## config.mk

```make
export PLATFORM = ihp-sg13g2
export DESIGN_NAME = cnr_atr_trim_sar_ctrl
export DESIGN_NICKNAME = d
export VERILOG_FILES = /design/src/rtl/cnr_atr_trim_pkg.sv /design/src/rtl/cnr_atr_trim_sar_cmp_vote.sv /design/src/rtl/cnr_atr_trim_sar_ctrl.sv
export SDC_FILE = /design/constraint.sdc
export NUM_CORES = 1
export LEC_CHECK = 0
export ABC_AREA = 1
export ABC_CLOCK_PERIOD_IN_PS = 1700
export BUFFER_PORTS_ARGS = -buffer_cell sg13g2_buf_2
export CAP_MARGIN = 25
export CELL_PAD_IN_SITES_DETAIL_PLACEMENT = 0
export CELL_PAD_IN_SITES_GLOBAL_PLACEMENT = 1
export CORE_MARGIN = 18
export CORE_UTILIZATION = 35
export DETAILED_ROUTE_END_ITERATION = 10
export PLACE_DENSITY = 0.69
export SYNTH_ARGS = -nofsm -noshare
export SYNTH_HDL_FRONTEND = slang
export SYNTH_HIERARCHICAL = 1
export SYNTH_SLANG_ARGS = --single-unit
export TNS_END_PERCENT = 30
```

## constraint.sdc

```tcl
create_clock -name CLK -period 1.7 [get_ports CLK]
set_clock_uncertainty 0.15 [all_clocks]
set_input_delay 0.17 -clock CLK [delete_from_list [all_inputs] [get_ports CLK]]
set_output_delay 0.17 -clock CLK [all_outputs]
set_load 0.02 [all_outputs]
```

## src/rtl/cnr_atr_trim_pkg.sv

```systemverilog
// Shared types and constants for the SAR trim controller.
package cnr_atr_trim_pkg;

  typedef enum logic [1:0] {
    IDLE   = 2'd0,
    SETTLE = 2'd1,
    SAMPLE = 2'd2,
    FIN    = 2'd3
  } state_t;

  localparam int VOTE_N = 3;

  function automatic logic [31:0] msb_onehot(input int nbits);
    return 32'd1 << (nbits - 1);
  endfunction

endpackage

```

## src/rtl/cnr_atr_trim_sar_cmp_vote.sv

```systemverilog
// Comparator majority voter: two held samples plus the live one.
// Only instantiated when CNR_ATR_TRIM_VOTE_EN is defined.
module cnr_atr_cmp_vote (
  input  logic clk,
  input  logic rst,
  input  logic shift_en,
  input  logic cmp,
  output logic maj
);

  logic [1:0] hist_q;
  logic [2:0] win;

  assign win = {hist_q, cmp};

  always_ff @(posedge clk) begin
    if (rst) begin
      hist_q <= 2'b00;
    end else if (shift_en) begin
      hist_q <= win[1:0];
    end
  end

  assign maj = (win[2] & win[1]) | (win[2] & win[0]) | (win[1] & win[0]);

endmodule

```

## src/rtl/cnr_atr_trim_sar_ctrl.sv

```systemverilog
// Successive-approximation trim controller driving a PCH/NCH leg bank.
// Define CNR_ATR_TRIM_VOTE_EN for a 3-sample majority decision per bit.
//
// state  | meaning
// IDLE   | hold code; manual override or wait for START
// SETTLE | trial code applied, settle counter running
// SAMPLE | capture comparator decision for bit idx
// FIN    | one-cycle DONE, result held
module cnr_atr_trim_sar_ctrl
  import cnr_atr_trim_pkg::*;
#(
  parameter int               NBITS      = 5,
  parameter int               SETTLE_CYC = 8,
  parameter logic [NBITS-1:0] RST_CODE   = NBITS'(msb_onehot(NBITS))
) (
  input  logic             CLK,
  input  logic             RST,
  input  logic             START,
  input  logic             CMP,
  input  logic             MAN_EN,
  input  logic [NBITS-1:0] MAN_CODE,
  output logic [NBITS-1:0] CODE,
  output logic [NBITS-1:0] EN_P,
  output logic [NBITS-1:0] EN_N,
  output logic             BUSY,
  output logic             DONE
);

  localparam int               CW       = $clog2(SETTLE_CYC + 1);
  localparam int               IW       = (NBITS > 1) ? $clog2(NBITS) : 1;
  localparam logic [CW-1:0]    CNT_LOAD = CW'(SETTLE_CYC - 1);
  localparam logic [IW-1:0]    IDX_MSB  = IW'(NBITS - 1);
  localparam logic [NBITS-1:0] MSB_CODE = NBITS'(msb_onehot(NBITS));

  state_t           state_q, state_d;
  logic [NBITS-1:0] code_q, code_d;
  logic [IW-1:0]    idx_q, idx_d, idx_m1;
  logic [CW-1:0]    cnt_q, cnt_d;
  logic             busy_q, busy_d;
  logic             decision;
  logic             sample_last;

`ifdef CNR_ATR_TRIM_VOTE_EN
  logic [1:0] vcnt_q, vcnt_d;

  cnr_atr_cmp_vote u_vote (
    .clk      (CLK),
    .rst      (RST),
    .shift_en (state_q == SAMPLE),
    .cmp      (CMP),
    .maj      (decision)
  );

  assign sample_last = (vcnt_q == 2'(VOTE_N - 1));
`else
  assign decision    = CMP;
  assign sample_last = 1'b1;
`endif

  assign idx_m1 = idx_q - IW'(1);

  always_ff @(posedge CLK) begin
    if (RST) begin
      state_q <= IDLE;
      code_q  <= RST_CODE;
      idx_q   <= IDX_MSB;
      cnt_q   <= CNT_LOAD;
      busy_q  <= 1'b0;
    end else begin
      state_q <= state_d;
      code_q  <= code_d;
      idx_q   <= idx_d;
      cnt_q   <= cnt_d;
      busy_q  <= busy_d;
    end
  end

`ifdef CNR_ATR_TRIM_VOTE_EN
  always_ff @(posedge CLK) begin
    if (RST) begin
      vcnt_q <= 2'd0;
    end else begin
      vcnt_q <= vcnt_d;
    end
  end
`endif

  always_comb begin
    state_d = state_q;
    code_d  = code_q;
    idx_d   = idx_q;
    cnt_d   = cnt_q;
    busy_d  = busy_q;
`ifdef CNR_ATR_TRIM_VOTE_EN
    vcnt_d  = vcnt_q;
`endif
    unique case (state_q)
      IDLE: begin
        if (MAN_EN) begin
          code_d = MAN_CODE;
        end else if (START) begin
          code_d  = MSB_CODE;
          idx_d   = IDX_MSB;
          cnt_d   = CNT_LOAD;
          busy_d  = 1'b1;
          state_d = SETTLE;
        end
      end
      SETTLE: begin
        if (cnt_q == '0) begin
          state_d = SAMPLE;
        end else begin
          cnt_d = cnt_q - CW'(1);
        end
      end
      SAMPLE: begin
`ifdef CNR_ATR_TRIM_VOTE_EN
        vcnt_d = sample_last ? 2'd0 : vcnt_q + 2'd1;
`endif
        if (sample_last) begin
          if (!decision) code_d[idx_q] = 1'b0;
          if (idx_q != '0) begin
            code_d[idx_m1] = 1'b1;
            idx_d          = idx_m1;
            cnt_d          = CNT_LOAD;
            state_d        = SETTLE;
          end else begin
            state_d = FIN;
          end
        end
      end
      FIN: begin
        busy_d  = 1'b0;
        state_d = IDLE;
      end
      default: state_d = IDLE;
    endcase
  end

  // Outputs come straight from registers; EN_N is only an inversion of CODE.
  assign CODE = code_q;
  assign EN_P = code_q;
  assign EN_N = ~code_q;
  assign BUSY = busy_q;
  assign DONE = (state_q == FIN);

endmodule
```

==> metrics.csv, run 1 <==
metric,value,unit
grt_pass1_wl,5.702,mm
dp.cells,182,
grt_remaining_overflow,0,
clkPwrFrac,24.5,%
die_area,0.01179,mm²
crit_top_cell,nor2_2,
worst-path-buf-inv,2,
fin_total_pwr,818.3,µW
p_int,642.9,µW
setup_violations,0,
period_minus_slack,1109,ps
path_cells,"inv_4, nor2_2, inv_2, nor2_2, nor2_2, nand2_2, nor2b_2, nor3_2",
power_density,369.4,mW/mm²
core,0.004899,mm²
leakagePower,171.8,nW
cts_inserted_buffers,5,
wl,3.623,mm
synth_top_area_share,39.86,%
slowest_delay,260,ps
setup-tns-final,0,ps
hpwl,2.973,mm
netlist_area,0.001843,mm²
n_fill_cell,332,
postRouteAntennaNets,0,
ctsHoldBuffers,0,
layout-drive-gt1-share,26.06,%
worstPathRequired,1610,ps
synth-seq-cells,15,
end_kind,register,
yosysWarningCount,3,
area_growth,20.18,%
maxSlewHeadroom,93.69,%
synth_cells,147,
rsz0062_at_grt,no,
grt_max_degree,9,
critPathKind,register to register,
cts-root-buf,buf_4,
p_seq_share,61.6,%
whs_endpoint,CODE[3]$_SDFFE_PP0P_,
postCtsSetupRepairBufs,0,
rr_worst_depth,8,
n_tap_cell,0,
clk_path_buf_depth,2,
finalNetCount,199,
ys_top_cells_by_area,"dfrbpq_1, nand2_1, nand3_1",
min_period_over_period,65.24,%
antennaDiodeCount,0,
min_from,RST,
hold_path_depth,2,
vias,984,
track_usage,4.430,%
slowest_stage,dfrbpq_1,
clock_sinks,15,
route.detailed.drc,0,
crit_arrival,1020,ps
combPwrFrac,13.8,%
grt_pass1_vias,995,
fp.dieW,108.6,µm
cts_tree,built,
drt-vias-per-instance,5.234,
place.gp.congestion,0.5078,
power_switching_share,21.42,%
clock.fmax,0.9017,GHz
synth_seq_area_share,39.86,%
reg2reg_from,state_q[1]$_SDFFE_PP0P_,
fin_cells,188,
synth_flop_cell,dfrbpq_1,
antenna_found_initial,0,
drv_fanout,0,
clk_latency,190,ps
top_level_ports,27,
final_hold_viol_count,0,
yosys.area.top_type,dfrbpq_1,
dr.pass1.iters,4,
wl_per_cell,19.27,µm
avgSynthCellArea,12.54,µm²
ir_drop,2528,µV
maxCapViolCount,0,
synthDistinctLibCells,22,
status,completed,
start_util,37.63,%
cp_max_fo,5,
ctsResizeCount,0,
h-tree-depth,2,
hp-class,input pin to register,
rrSetupSlack,590,ps
startpoint_type,register,
p_sw,175.3,µW
fp-row-count,18,
clk_pin_slew,40,ps
crit_family,simple AND/OR/NAND/NOR gates,
port_buffers,26,
r2r_end,cnt_q[3]$_SDFFE_PP0P_,
drv_slew,0,
die_h,108.6,µm
drt_iter0_markers,25,
tightest_slew,158.1,ps
-- cells in the mapped netlist (2+ instances only) --
cell type	count
nor2_1	7
nand2_2	3
nor3_2	2
inv_2	2
nand3_1	17
buf_1	6
a21oi_1	11
dfrbpq_1	15
nand2_1	37
inv_1	18
a21o_1	4
o21ai_1	7
nor3_1	2
nor2_2	8
-- power groups by stage --
| stage | Clock (mW) | Sequential [mW] | Combinational [mW] |
|---|---|---|---|
| 2_1_floorplan | 0 | 0.511 | 0.0727 |
| 3_3_place_gp | 0 | 0.509 | 0.114 |
| 3_5_place_dp | 0 | 0.510 | 0.114 |
| 4_1_cts | 0.209 | 0.505 | 0.114 |
| 5_1_grt | 0.226 | 0.507 | 0.127 |
| 6_report | 0.201 | 0.504 | 0.113 |
-- worst reg2reg max path, delay by kind of cell (launching register included) --
kind	cells	stage delay, ps
buffers and inverters	2	130
AND/OR/NAND/NOR	6	430
flip-flops	1	260
-- flip-flops by register name (all words and copies together) (netlist names) --
register  count
BUSY          1
CODE          5
cnt_q         4
idx_q         3
state_q       2
-- stage by stage --
step / setup slack (ps) / hold WS (ps) / util [%] / instance area [µm²]
final: 591.0 / 15.20 / 45.22 / 2215
after global routing: 487.7 / 14.21 / 45.22 / 2215
after CTS: 582.9 / 6.702 / 45.22 / 2215
after detailed placement: 602.1 / 150.4 / 43.63 / 2137
after global placement: 615.2 / 146.3 / 43.63 / 2137
after floorplan: 764.5 / 127.7 / - / 1945
-- metal layers --
metal   track usage [%]  wire (µm)  vias to the layer above
Metal5                0          0                        -
Metal4                0         83                        0
Metal3            7.603       1702                       15
Metal2            10.47       1837                      425
Metal1                -          -                      544
-- cells by family after synthesis --
| group | after synthesis | synth area share, % |
|---|---|---|
| flip-flops | 15 | 39.86 |
| XOR/XNOR | 1 | 0.7874 |
| AND/OR/NAND/NOR | 79 | 36.71 |
| AO/OA/AOI/OAI | 23 | 12.40 |
| buffers and inverters | 28 | 9.843 |
| other | 1 | 0.3937 |
-- cell usage in the layout, fill, tap and decap left out, types with 7 or more instances in the layout --
master    netlist  final
nand3_1        17     17
inv_1          18     19
nand2_1        37     37
buf_2           0     26
a21oi_1        11     11
o21ai_1         7      7
dfrbpq_1       15     15
tiehi           1     15
nor2_2          8      8
nor2_1          7      7
-- worst max-delay path by stage --
stage | to | slack [ps] | cells after the start | start
finish | cnt_q[3]$_SDFFE_PP0P_ | 590 | 8 | state_q[1]$_SDFFE_PP0P_
global route | cnt_q[0]$_SDFFE_PP1P_ | 490 | 6 | state_q[0]$_SDFFE_PP0P_
CTS | cnt_q[3]$_SDFFE_PP0P_ | 580 | 8 | state_q[1]$_SDFFE_PP0P_
detailed placement | cnt_q[3]$_SDFFE_PP0P_ | 600 | 8 | state_q[1]$_SDFFE_PP0P_
global placement | cnt_q[3]$_SDFFE_PP0P_ | 620 | 8 | state_q[1]$_SDFFE_PP0P_
floorplan | cnt_q[1]$_SDFFE_PP1P_ | 760 | 7 | state_q[0]$_SDFFE_PP0P_
-- area by class of cell --
type	instances	area [µm²]	share of cell area, %
clock inverters	1	5.443	0.2457
multi-input cells	103	919.9	41.52
repair buffers	28	250.4	11.30
flip-flops and latches	15	734.8	33.17
tie cells	15	108.9	4.914
clock buffers	5	72.58	3.276
inverters	21	123.4	5.569
Power figures use the tool's default switching activity.
==> run 2: changes to the inputs <==
--- a/config.mk
+++ b/config.mk
@@ -5,8 +5,8 @@
 export SDC_FILE = /design/constraint.sdc
 export NUM_CORES = 1
 export LEC_CHECK = 0
-export ABC_AREA = 1
-export ABC_CLOCK_PERIOD_IN_PS = 1700
+export ABC_AREA = 0
+export ABC_CLOCK_PERIOD_IN_PS = 1100
 export BUFFER_PORTS_ARGS = -buffer_cell sg13g2_buf_2
 export CAP_MARGIN = 25
 export CELL_PAD_IN_SITES_DETAIL_PLACEMENT = 0
@@ -14,7 +14,7 @@
 export CORE_MARGIN = 18
 export CORE_UTILIZATION = 35
 export DETAILED_ROUTE_END_ITERATION = 10
-export PLACE_DENSITY = 0.69
+export PLACE_DENSITY = 0.68
 export SYNTH_ARGS = -nofsm -noshare
 export SYNTH_HDL_FRONTEND = slang
 export SYNTH_HIERARCHICAL = 1
==> constraint.sdc (replaced) <==
create_clock -name CLK -period 1.1 [get_ports CLK]
set_clock_uncertainty 0.15 [all_clocks]
set_input_delay 0.11 -clock CLK [delete_from_list [all_inputs] [get_ports CLK]]
set_output_delay 0.11 -clock CLK [all_outputs]
set_load 0.02 [all_outputs]
==> run 2 against run 1 <==
Maximum frequency grew 7.1%. Register-to-register slack lost 530 ps. Sequential share of layout area grew 1.5 points. Power grew 44%. Via count shrank 7.6%. Synthesized cell count shrank 13%. Critical endpoint is now CODE[4]$_SDFFE_PP1P_.
==> metrics.csv, run 2 <==
metric,value,unit,change
wl,3.412,mm,-5.8%
rrSetupSlack,60,ps,-530 ps
antenna_found_initial,0,,unchanged
cts_inserted_buffers,5,,unchanged
n_tap_cell,0,,unchanged
power_density,552.3,mW/mm²,+50%
start_util,37.30,%,-0.33 points
route.detailed.drc,0,,unchanged
seq_area,736.6,µm²,+0.25%
wl_per_cell,20.07,µm,+4.1%
synth-seq-cells,15,,unchanged
min_period_over_period,94.12,%,+29 points
multiInputGateArea,831.0,µm²,-9.7%
reg2reg_from,state_q[0]$_SDFFE_PP0P_,,
vias,909,,-7.6%
clock_sinks,15,,unchanged
leakagePower,179.8,nW,+4.7%
setup-tns-final,0,ps,unchanged
combPwrFrac,10.9,%,-2.9 points
yosysMostFrequentCell,dfrbpq_1,,
die_area,0.01172,mm²,-0.60%
n_fill_cell,314,,-5.4%
crit_path_start,state_q[0]$_SDFFE_PP0P_,,
clkPwrFrac,25.3,%,+0.8 points
cts_tree,built,,
fp.dieW,108.3,µm,-0.30%
grt_remaining_overflow,0,,unchanged
netlist_area,0.001827,mm²,-0.89%
metal3_length,1.533,mm,-9.9%
antennaDiodeCount,0,,unchanged
clock.fmax,0.9659,GHz,+7.1%
port_buffers,26,,unchanged
core,0.004899,mm²,unchanged
track_usage,4.320,%,-0.11 points
setup_violations,0,,unchanged
tightest_slew,231.3,ps,+73.12 ps
postRouteAntennaNets,0,,unchanged
h-tree-depth,2,,unchanged
place.gp.congestion,0.4846,,-4.6%
synth_flop_cell,dfrbpq_1,,
status,completed,,
synth_cells,128,,-13%
drt-vias-per-instance,5.347,,+2.2%
grt_max_degree,9,,unchanged
p_int,958.9,µW,+49%
power_switching_share,18.35,%,-3.1 points
layout-drive-gt1-share,24.71,%,-1.4 points
synthTopCellsByCount,"dfrbpq_1, a21oi_1, inv_1, o21ai_1, nor2_1",,
slowest_delay,250,ps,about the same
clk_pin_slew,30,ps,about the same
fin_total_pwr,1.175,mW,+44%
grt_pass1_wl,5.493,mm,-3.7%
synth_top_area_share,40.22,%,+0.36 points
p_sw,215.5,µW,+23%
maxCapViolCount,0,,unchanged
slowest_stage,dfrbpq_1,,
maxSlewHeadroom,90.78,%,-2.9 points
critPathKind,register to register,,
min_from,START,,
clk_latency,180,ps,about the same
wl_metal4,49,µm,-41%
fp-row-count,18,,unchanged
dr.pass1.iters,4,,unchanged
crit_arrival,950,ps,-70 ps
rsz0062_at_grt,no,,
final_cell_mix,"buf_2, tiehi, dfrbpq_1, a21oi_1, inv_1",,
startpoint_type,register,,
drt_iter0_markers,49,,+96%
path_cells,"buf_1, nor2_1, nand3_1, nand3_1",,
hpwl,2.746,mm,-7.6%
die_h,108.3,µm,-0.30%
crit_family,simple AND/OR/NAND/NOR gates,,
metal2_length,1.829,mm,-0.44%
largest_reg_flops,5,,unchanged
drv_slew,0,,unchanged
worst_hold_slack,72.21,ps,+57.01 ps
final_hold_viol_count,0,,unchanged
cp_max_fo,8,,+3
avgSynthCellArea,14.27,µm²,+14%
p_seq_share,63.8,%,+2.2 points
yosys.area.top_type,dfrbpq_1,,
ir_drop,3542,µV,+40%
finalNetCount,181,,-9.0%
grt_pass1_vias,942,,-5.3%
top_level_ports,27,,unchanged
worst-path-buf-inv,1,,-1
period_minus_slack,1035,ps,-73.72 ps
cts-root-buf,buf_4,,
crit_top_cell,nand3_1,,
final_common_cell,buf_2,,
clk_path_buf_depth,2,,unchanged
yosysWarningCount,3,,unchanged
synthDistinctLibCells,28,,+27%
area_growth,16.39,%,
synth_seq_area_share,40.22,%,+0.36 points
hp-class,input pin to register,,
end_kind,register,,
drv_fanout,0,,unchanged
worstPathRequired,1010,ps,-600 ps
ys_top_cells_by_area,"dfrbpq_1, a21oi_1, o21ai_1",,
-- run 2: changes by cell type in the layout (fill, tap and decap cells not counted), sizes merged, moves of 5 or more --
cell,before,now
nor2b,1,7
a22oi,0,7
nand3,17,5
inv,22,14
o21ai,7,12
nand2,40,9
-- run 2: power groups by stage --
stage	clock network [mW]	registers [mW]	logic, mW
floorplan	0	0.760	0.0885
global placement	0	0.756	0.128
detailed placement	0	0.757	0.126
CTS	0.312	0.749	0.128
global route	0.339	0.751	0.142
finish	0.297	0.749	0.128
-- run 2: layout make-up --
type / count / area share, %
Multi-Input combinational cell: 88 / 39.08
Clock buffer: 5 / 3.413
Sequential cell: 15 / 34.64
Timing Repair Buffer: 33 / 14.08
Tie cell: 15 / 5.119
Inverter: 13 / 3.413
Clock inverter: 1 / 0.2560
-- run 2: metrics by stage --
stage | instances | util (%) | cell area [µm²] | setup WS [ps]
5_1_grt | 170 | 43.41 | 2126 | 4.420
2_1_floorplan | 142 | - | 1929 | 185.8
3_5_place_dp | 163 | 41.41 | 2029 | 90.28
6_report | 170 | 43.41 | 2126 | 64.69
4_1_cts | 170 | 43.33 | 2123 | 18.58
3_3_place_gp | 163 | 41.41 | 2029 | 57.97
-- run 2: path summary, 6_finish.rpt --
check	endpoint	depth (start not counted)
setup / recovery	CODE[4]$_SDFFE_PP1P_	4
hold reg to reg	cnt_q[3]$_SDFFE_PP0P_	2
setup reg to reg	CODE[4]$_SDFFE_PP1P_	4
hold / removal	CODE[4]$_SDFFE_PP1P_	4
-- run 2: logic make-up after synthesis --
| logic type | after synthesis | synth area share [%] |
|---|---|---|
| and+or+nand+nor | 52 | 26.22 |
| buffers and inverters | 24 | 13.90 |
| DFF | 15 | 40.22 |
| AOI/OAI and AO/OA | 36 | 19.25 |
| other | 1 | 0.3973 |
-- run 2: repair_timing --
action,4_1_cts,5_1_grt
gates resized for setup,0,2
endpoints found under the setup margin,0,4
hold endpoints to repair,2,0
hold buffers,1,0
setup buffers,0,0
-- run 2: worst reg2reg max path: stages (launching register included) --
cell and delay, ps:
dfrbpq_1 250, buf_1 120, nor2_1 200, nand3_1 130
nand3_1 60
-- run 2: layer usage --
layer / vias to the layer above / GRT usage (%) / share of wire, %
Metal4: 0 / 0 / 1.4
Metal2: 395 / 10.91 / 54
Metal1: 508 / - / -
Metal5: - / 0 / 0
Metal3: 6 / 6.886 / 45
==> run 3: changes to the inputs <==
--- a/config.mk
+++ b/config.mk
@@ -12,9 +12,9 @@
 export CELL_PAD_IN_SITES_DETAIL_PLACEMENT = 0
 export CELL_PAD_IN_SITES_GLOBAL_PLACEMENT = 1
 export CORE_MARGIN = 18
-export CORE_UTILIZATION = 35
+export CORE_UTILIZATION = 25
 export DETAILED_ROUTE_END_ITERATION = 10
-export PLACE_DENSITY = 0.68
+export PLACE_DENSITY = 0.51
 export SYNTH_ARGS = -nofsm -noshare
 export SYNTH_HDL_FRONTEND = slang
 export SYNTH_HIERARCHICAL = 1
==> run 3 against run 2 <==
Maximum frequency grew 2.8%. Global-route usage shrank 0.80 points. Critical endpoint is now DONE. Hold slack gained 15 ps. Register-to-register slack gained 40 ps. First-iteration DRC count shrank 20%. Sequential cell count is the same. Critical path type is now register to output port.
==> metrics.csv, run 3 (synthesis results as in run 2) <==
metric,value,unit,change
rrSetupSlack,100,ps,+40 ps
drv_slew,0,,unchanged
dp.cells,165,,+1.2%
die_area,0.01476,mm²,+26%
metal2_length,1.969,mm,+7.7%
area_growth,18.07,%,
postRouteAntennaNets,0,,unchanged
drv_fanout,0,,unchanged
clock_sinks,15,,unchanged
hpwl,2.854,mm,+3.9%
grt_max_degree,9,,unchanged
top_layer,Metal4,,
slowest_delay,210,ps,-40 ps
startpoint_type,register,,
critPathKind,register to output port,,
slowest_stage,dfrbpq_2,,
place.gp.congestion,0.4568,,-5.7%
maxCapViolCount,0,,unchanged
multiInputGateArea,834.6,µm²,+0.44%
route.detailed.drc,0,,unchanged
p_sw,219.6,µW,+1.9%
metal3_length,1.530,mm,-0.20%
largest_reg_flops,5,,unchanged
status,completed,,
rr_worst_depth,4,,unchanged
clk_path_buf_depth,2,,unchanged
rsz0062_at_grt,no,,
clk_latency,180,ps,about the same
wl_metal4,62,µm,+27%
worst-path-buf-inv,3,,+2
top_level_ports,27,,unchanged
crit_path_start,state_q[0]$_SDFFE_PP0P_,,
drt_iter0_markers,39,,-20%
clock.fmax,0.9929,GHz,+2.8%
finalNetCount,183,,+1.1%
hp-class,input pin to register,,
fin_total_pwr,1.181,mW,+0.55%
fin_cells,172,,+1.2%
cts-root-buf,buf_4,,
n_tap_cell,0,,unchanged
setup_violations,0,,unchanged
worst_slack,92.81,ps,+28.13 ps
drt-vias-per-instance,5.343,,about the same
reg2reg_from,idx_q[0]$_SDFFE_PP0P_,,
h-tree-depth,2,,unchanged
fp-row-count,22,,+4
maxSlewHeadroom,91.65,%,+0.87 points
crit_arrival,750,ps,-200 ps
port_buffers,26,,unchanged
placed_area,0.002056,mm²,+1.3%
setup-tns-final,0,ps,unchanged
seq_area,738.5,µm²,+0.25%
crit_family,buffers and inverters,,
worstPathRequired,840,ps,-170 ps
core,0.007065,mm²,+44%
path_cells,"buf_1, nand2_1, inv_1, buf_2",,
min_from,MAN_CODE[0],,
clk_pin_slew,30,ps,about the same
vias,919,,+1.1%
r2r_end,CODE[4]$_SDFFE_PP1P_,,
ir_drop,1678,µV,-53%
grt_pass1_wl,5.508,mm,+0.27%
layout-drive-gt1-share,25.58,%,+0.88 points
leakagePower,309.1,nW,+72%
p_seq_share,63.4,%,-0.4 points
stdcell_area,0.002157,mm²,+1.5%
clkPwrFrac,25.4,%,about the same
antennaDiodeCount,0,,unchanged
wl,3.562,mm,+4.4%
cts_tree,built,,
tightest_slew,209.4,ps,-21.88 ps
track_usage,3.518,%,-0.80 points
final_cell_mix,"buf_2, tiehi, a21oi_1, dfrbpq_1, inv_1",,
fp.dieW,121.5,µm,+12%
dr.pass1.iters,4,,unchanged
hold_path_depth,4,,unchanged
cts_inserted_buffers,5,,unchanged
power_density,547.4,mW/mm²,-0.89%
pre_cts_ws,75.27,ps,-15.01 ps
min_period_over_period,91.56,%,-2.6 points
end_kind,output port,,
start_util,25.86,%,-11 points
grt_pass1_vias,915,,-2.9%
period_minus_slack,1007,ps,-28.13 ps
combPwrFrac,11.2,%,+0.3 points
die_h,121.5,µm,+12%
power_switching_share,18.60,%,+0.25 points
n_fill_cell,509,,+62%
final_common_cell,buf_2,,
cp_max_fo,6,,-2
p_int,961.0,µW,+0.22%
wl_per_cell,20.71,µm,+3.2%
final_hold_viol_count,0,,unchanged
antenna_found_initial,0,,unchanged
whs_endpoint,CODE[0]$_SDFFE_PP0P_,,
grt_remaining_overflow,0,,unchanged
## run 3: cell types whose count changed in the layout (fill, tap and decap cells not counted), sizes merged
| cell | previous run | this run |
|---|---|---|
| buf | 37 | 39 |
## run 3: repair_timing
action,CTS,global route
setup buffers,0,0
hold buffers,1,0
endpoints found under the setup margin,0,5
hold endpoints to repair,4,0
resized for setup,0,3
## run 3: per-stage QoR
stage | hold slack (ps) | utilization, %
floorplan | 99.45 | -
global placement | 117.7 | 29.10
detailed placement | 123.6 | 29.10
CTS | 82.16 | 30.43
global route | 89.30 | 30.53
finish | 87.52 | 30.53
## run 3: worst max path at each step
stage                                  to  cells past startpoint  slack [ps]
CTS                                  DONE                      4          40
global route                         DONE                      4          10
global placement     CODE[0]$_SDFFE_PP0P_                      4          40
floorplan           cnt_q[0]$_SDFFE_PP1P_                      5         190
detailed placement  cnt_q[2]$_SDFFE_PP1P_                      5          80
finish                               DONE                      4          90
## run 3: per-layer routing
metal / vias to the layer above / global-route usage [%]
Metal1: 512 / -
Metal2: 397 / 8.854
Metal3: 10 / 5.470
Metal4: 0 / 0.1628
Metal5: - / 0
## run 3: power groups by stage
stage / sequential [mW] / combinational (mW) / clock (mW)
after global routing: 0.750 / 0.147 / 0.347
after global placement: 0.754 / 0.135 / 0
after detailed placement: 0.755 / 0.130 / 0
final: 0.749 / 0.132 / 0.300
after floorplan: 0.760 / 0.0885 / 0
after CTS: 0.748 / 0.132 / 0.316
## run 3: final cells by class
class                           count  area share (%)
Timing Repair Buffer               35           15.05
Tie cell                           15           5.046
Clock buffer                        5           3.364
Multi-Input combinational cell     88           38.69
Clock inverter                      1          0.2523
Inverter                           13           3.364
Sequential cell                    15           34.23
## run 3: worst register-to-register path: cells and delay by family (launching register included)
family / cells / stage delay (ps)
flip-flops: 1 / 240
AND/OR/NAND/NOR: 4 / 500
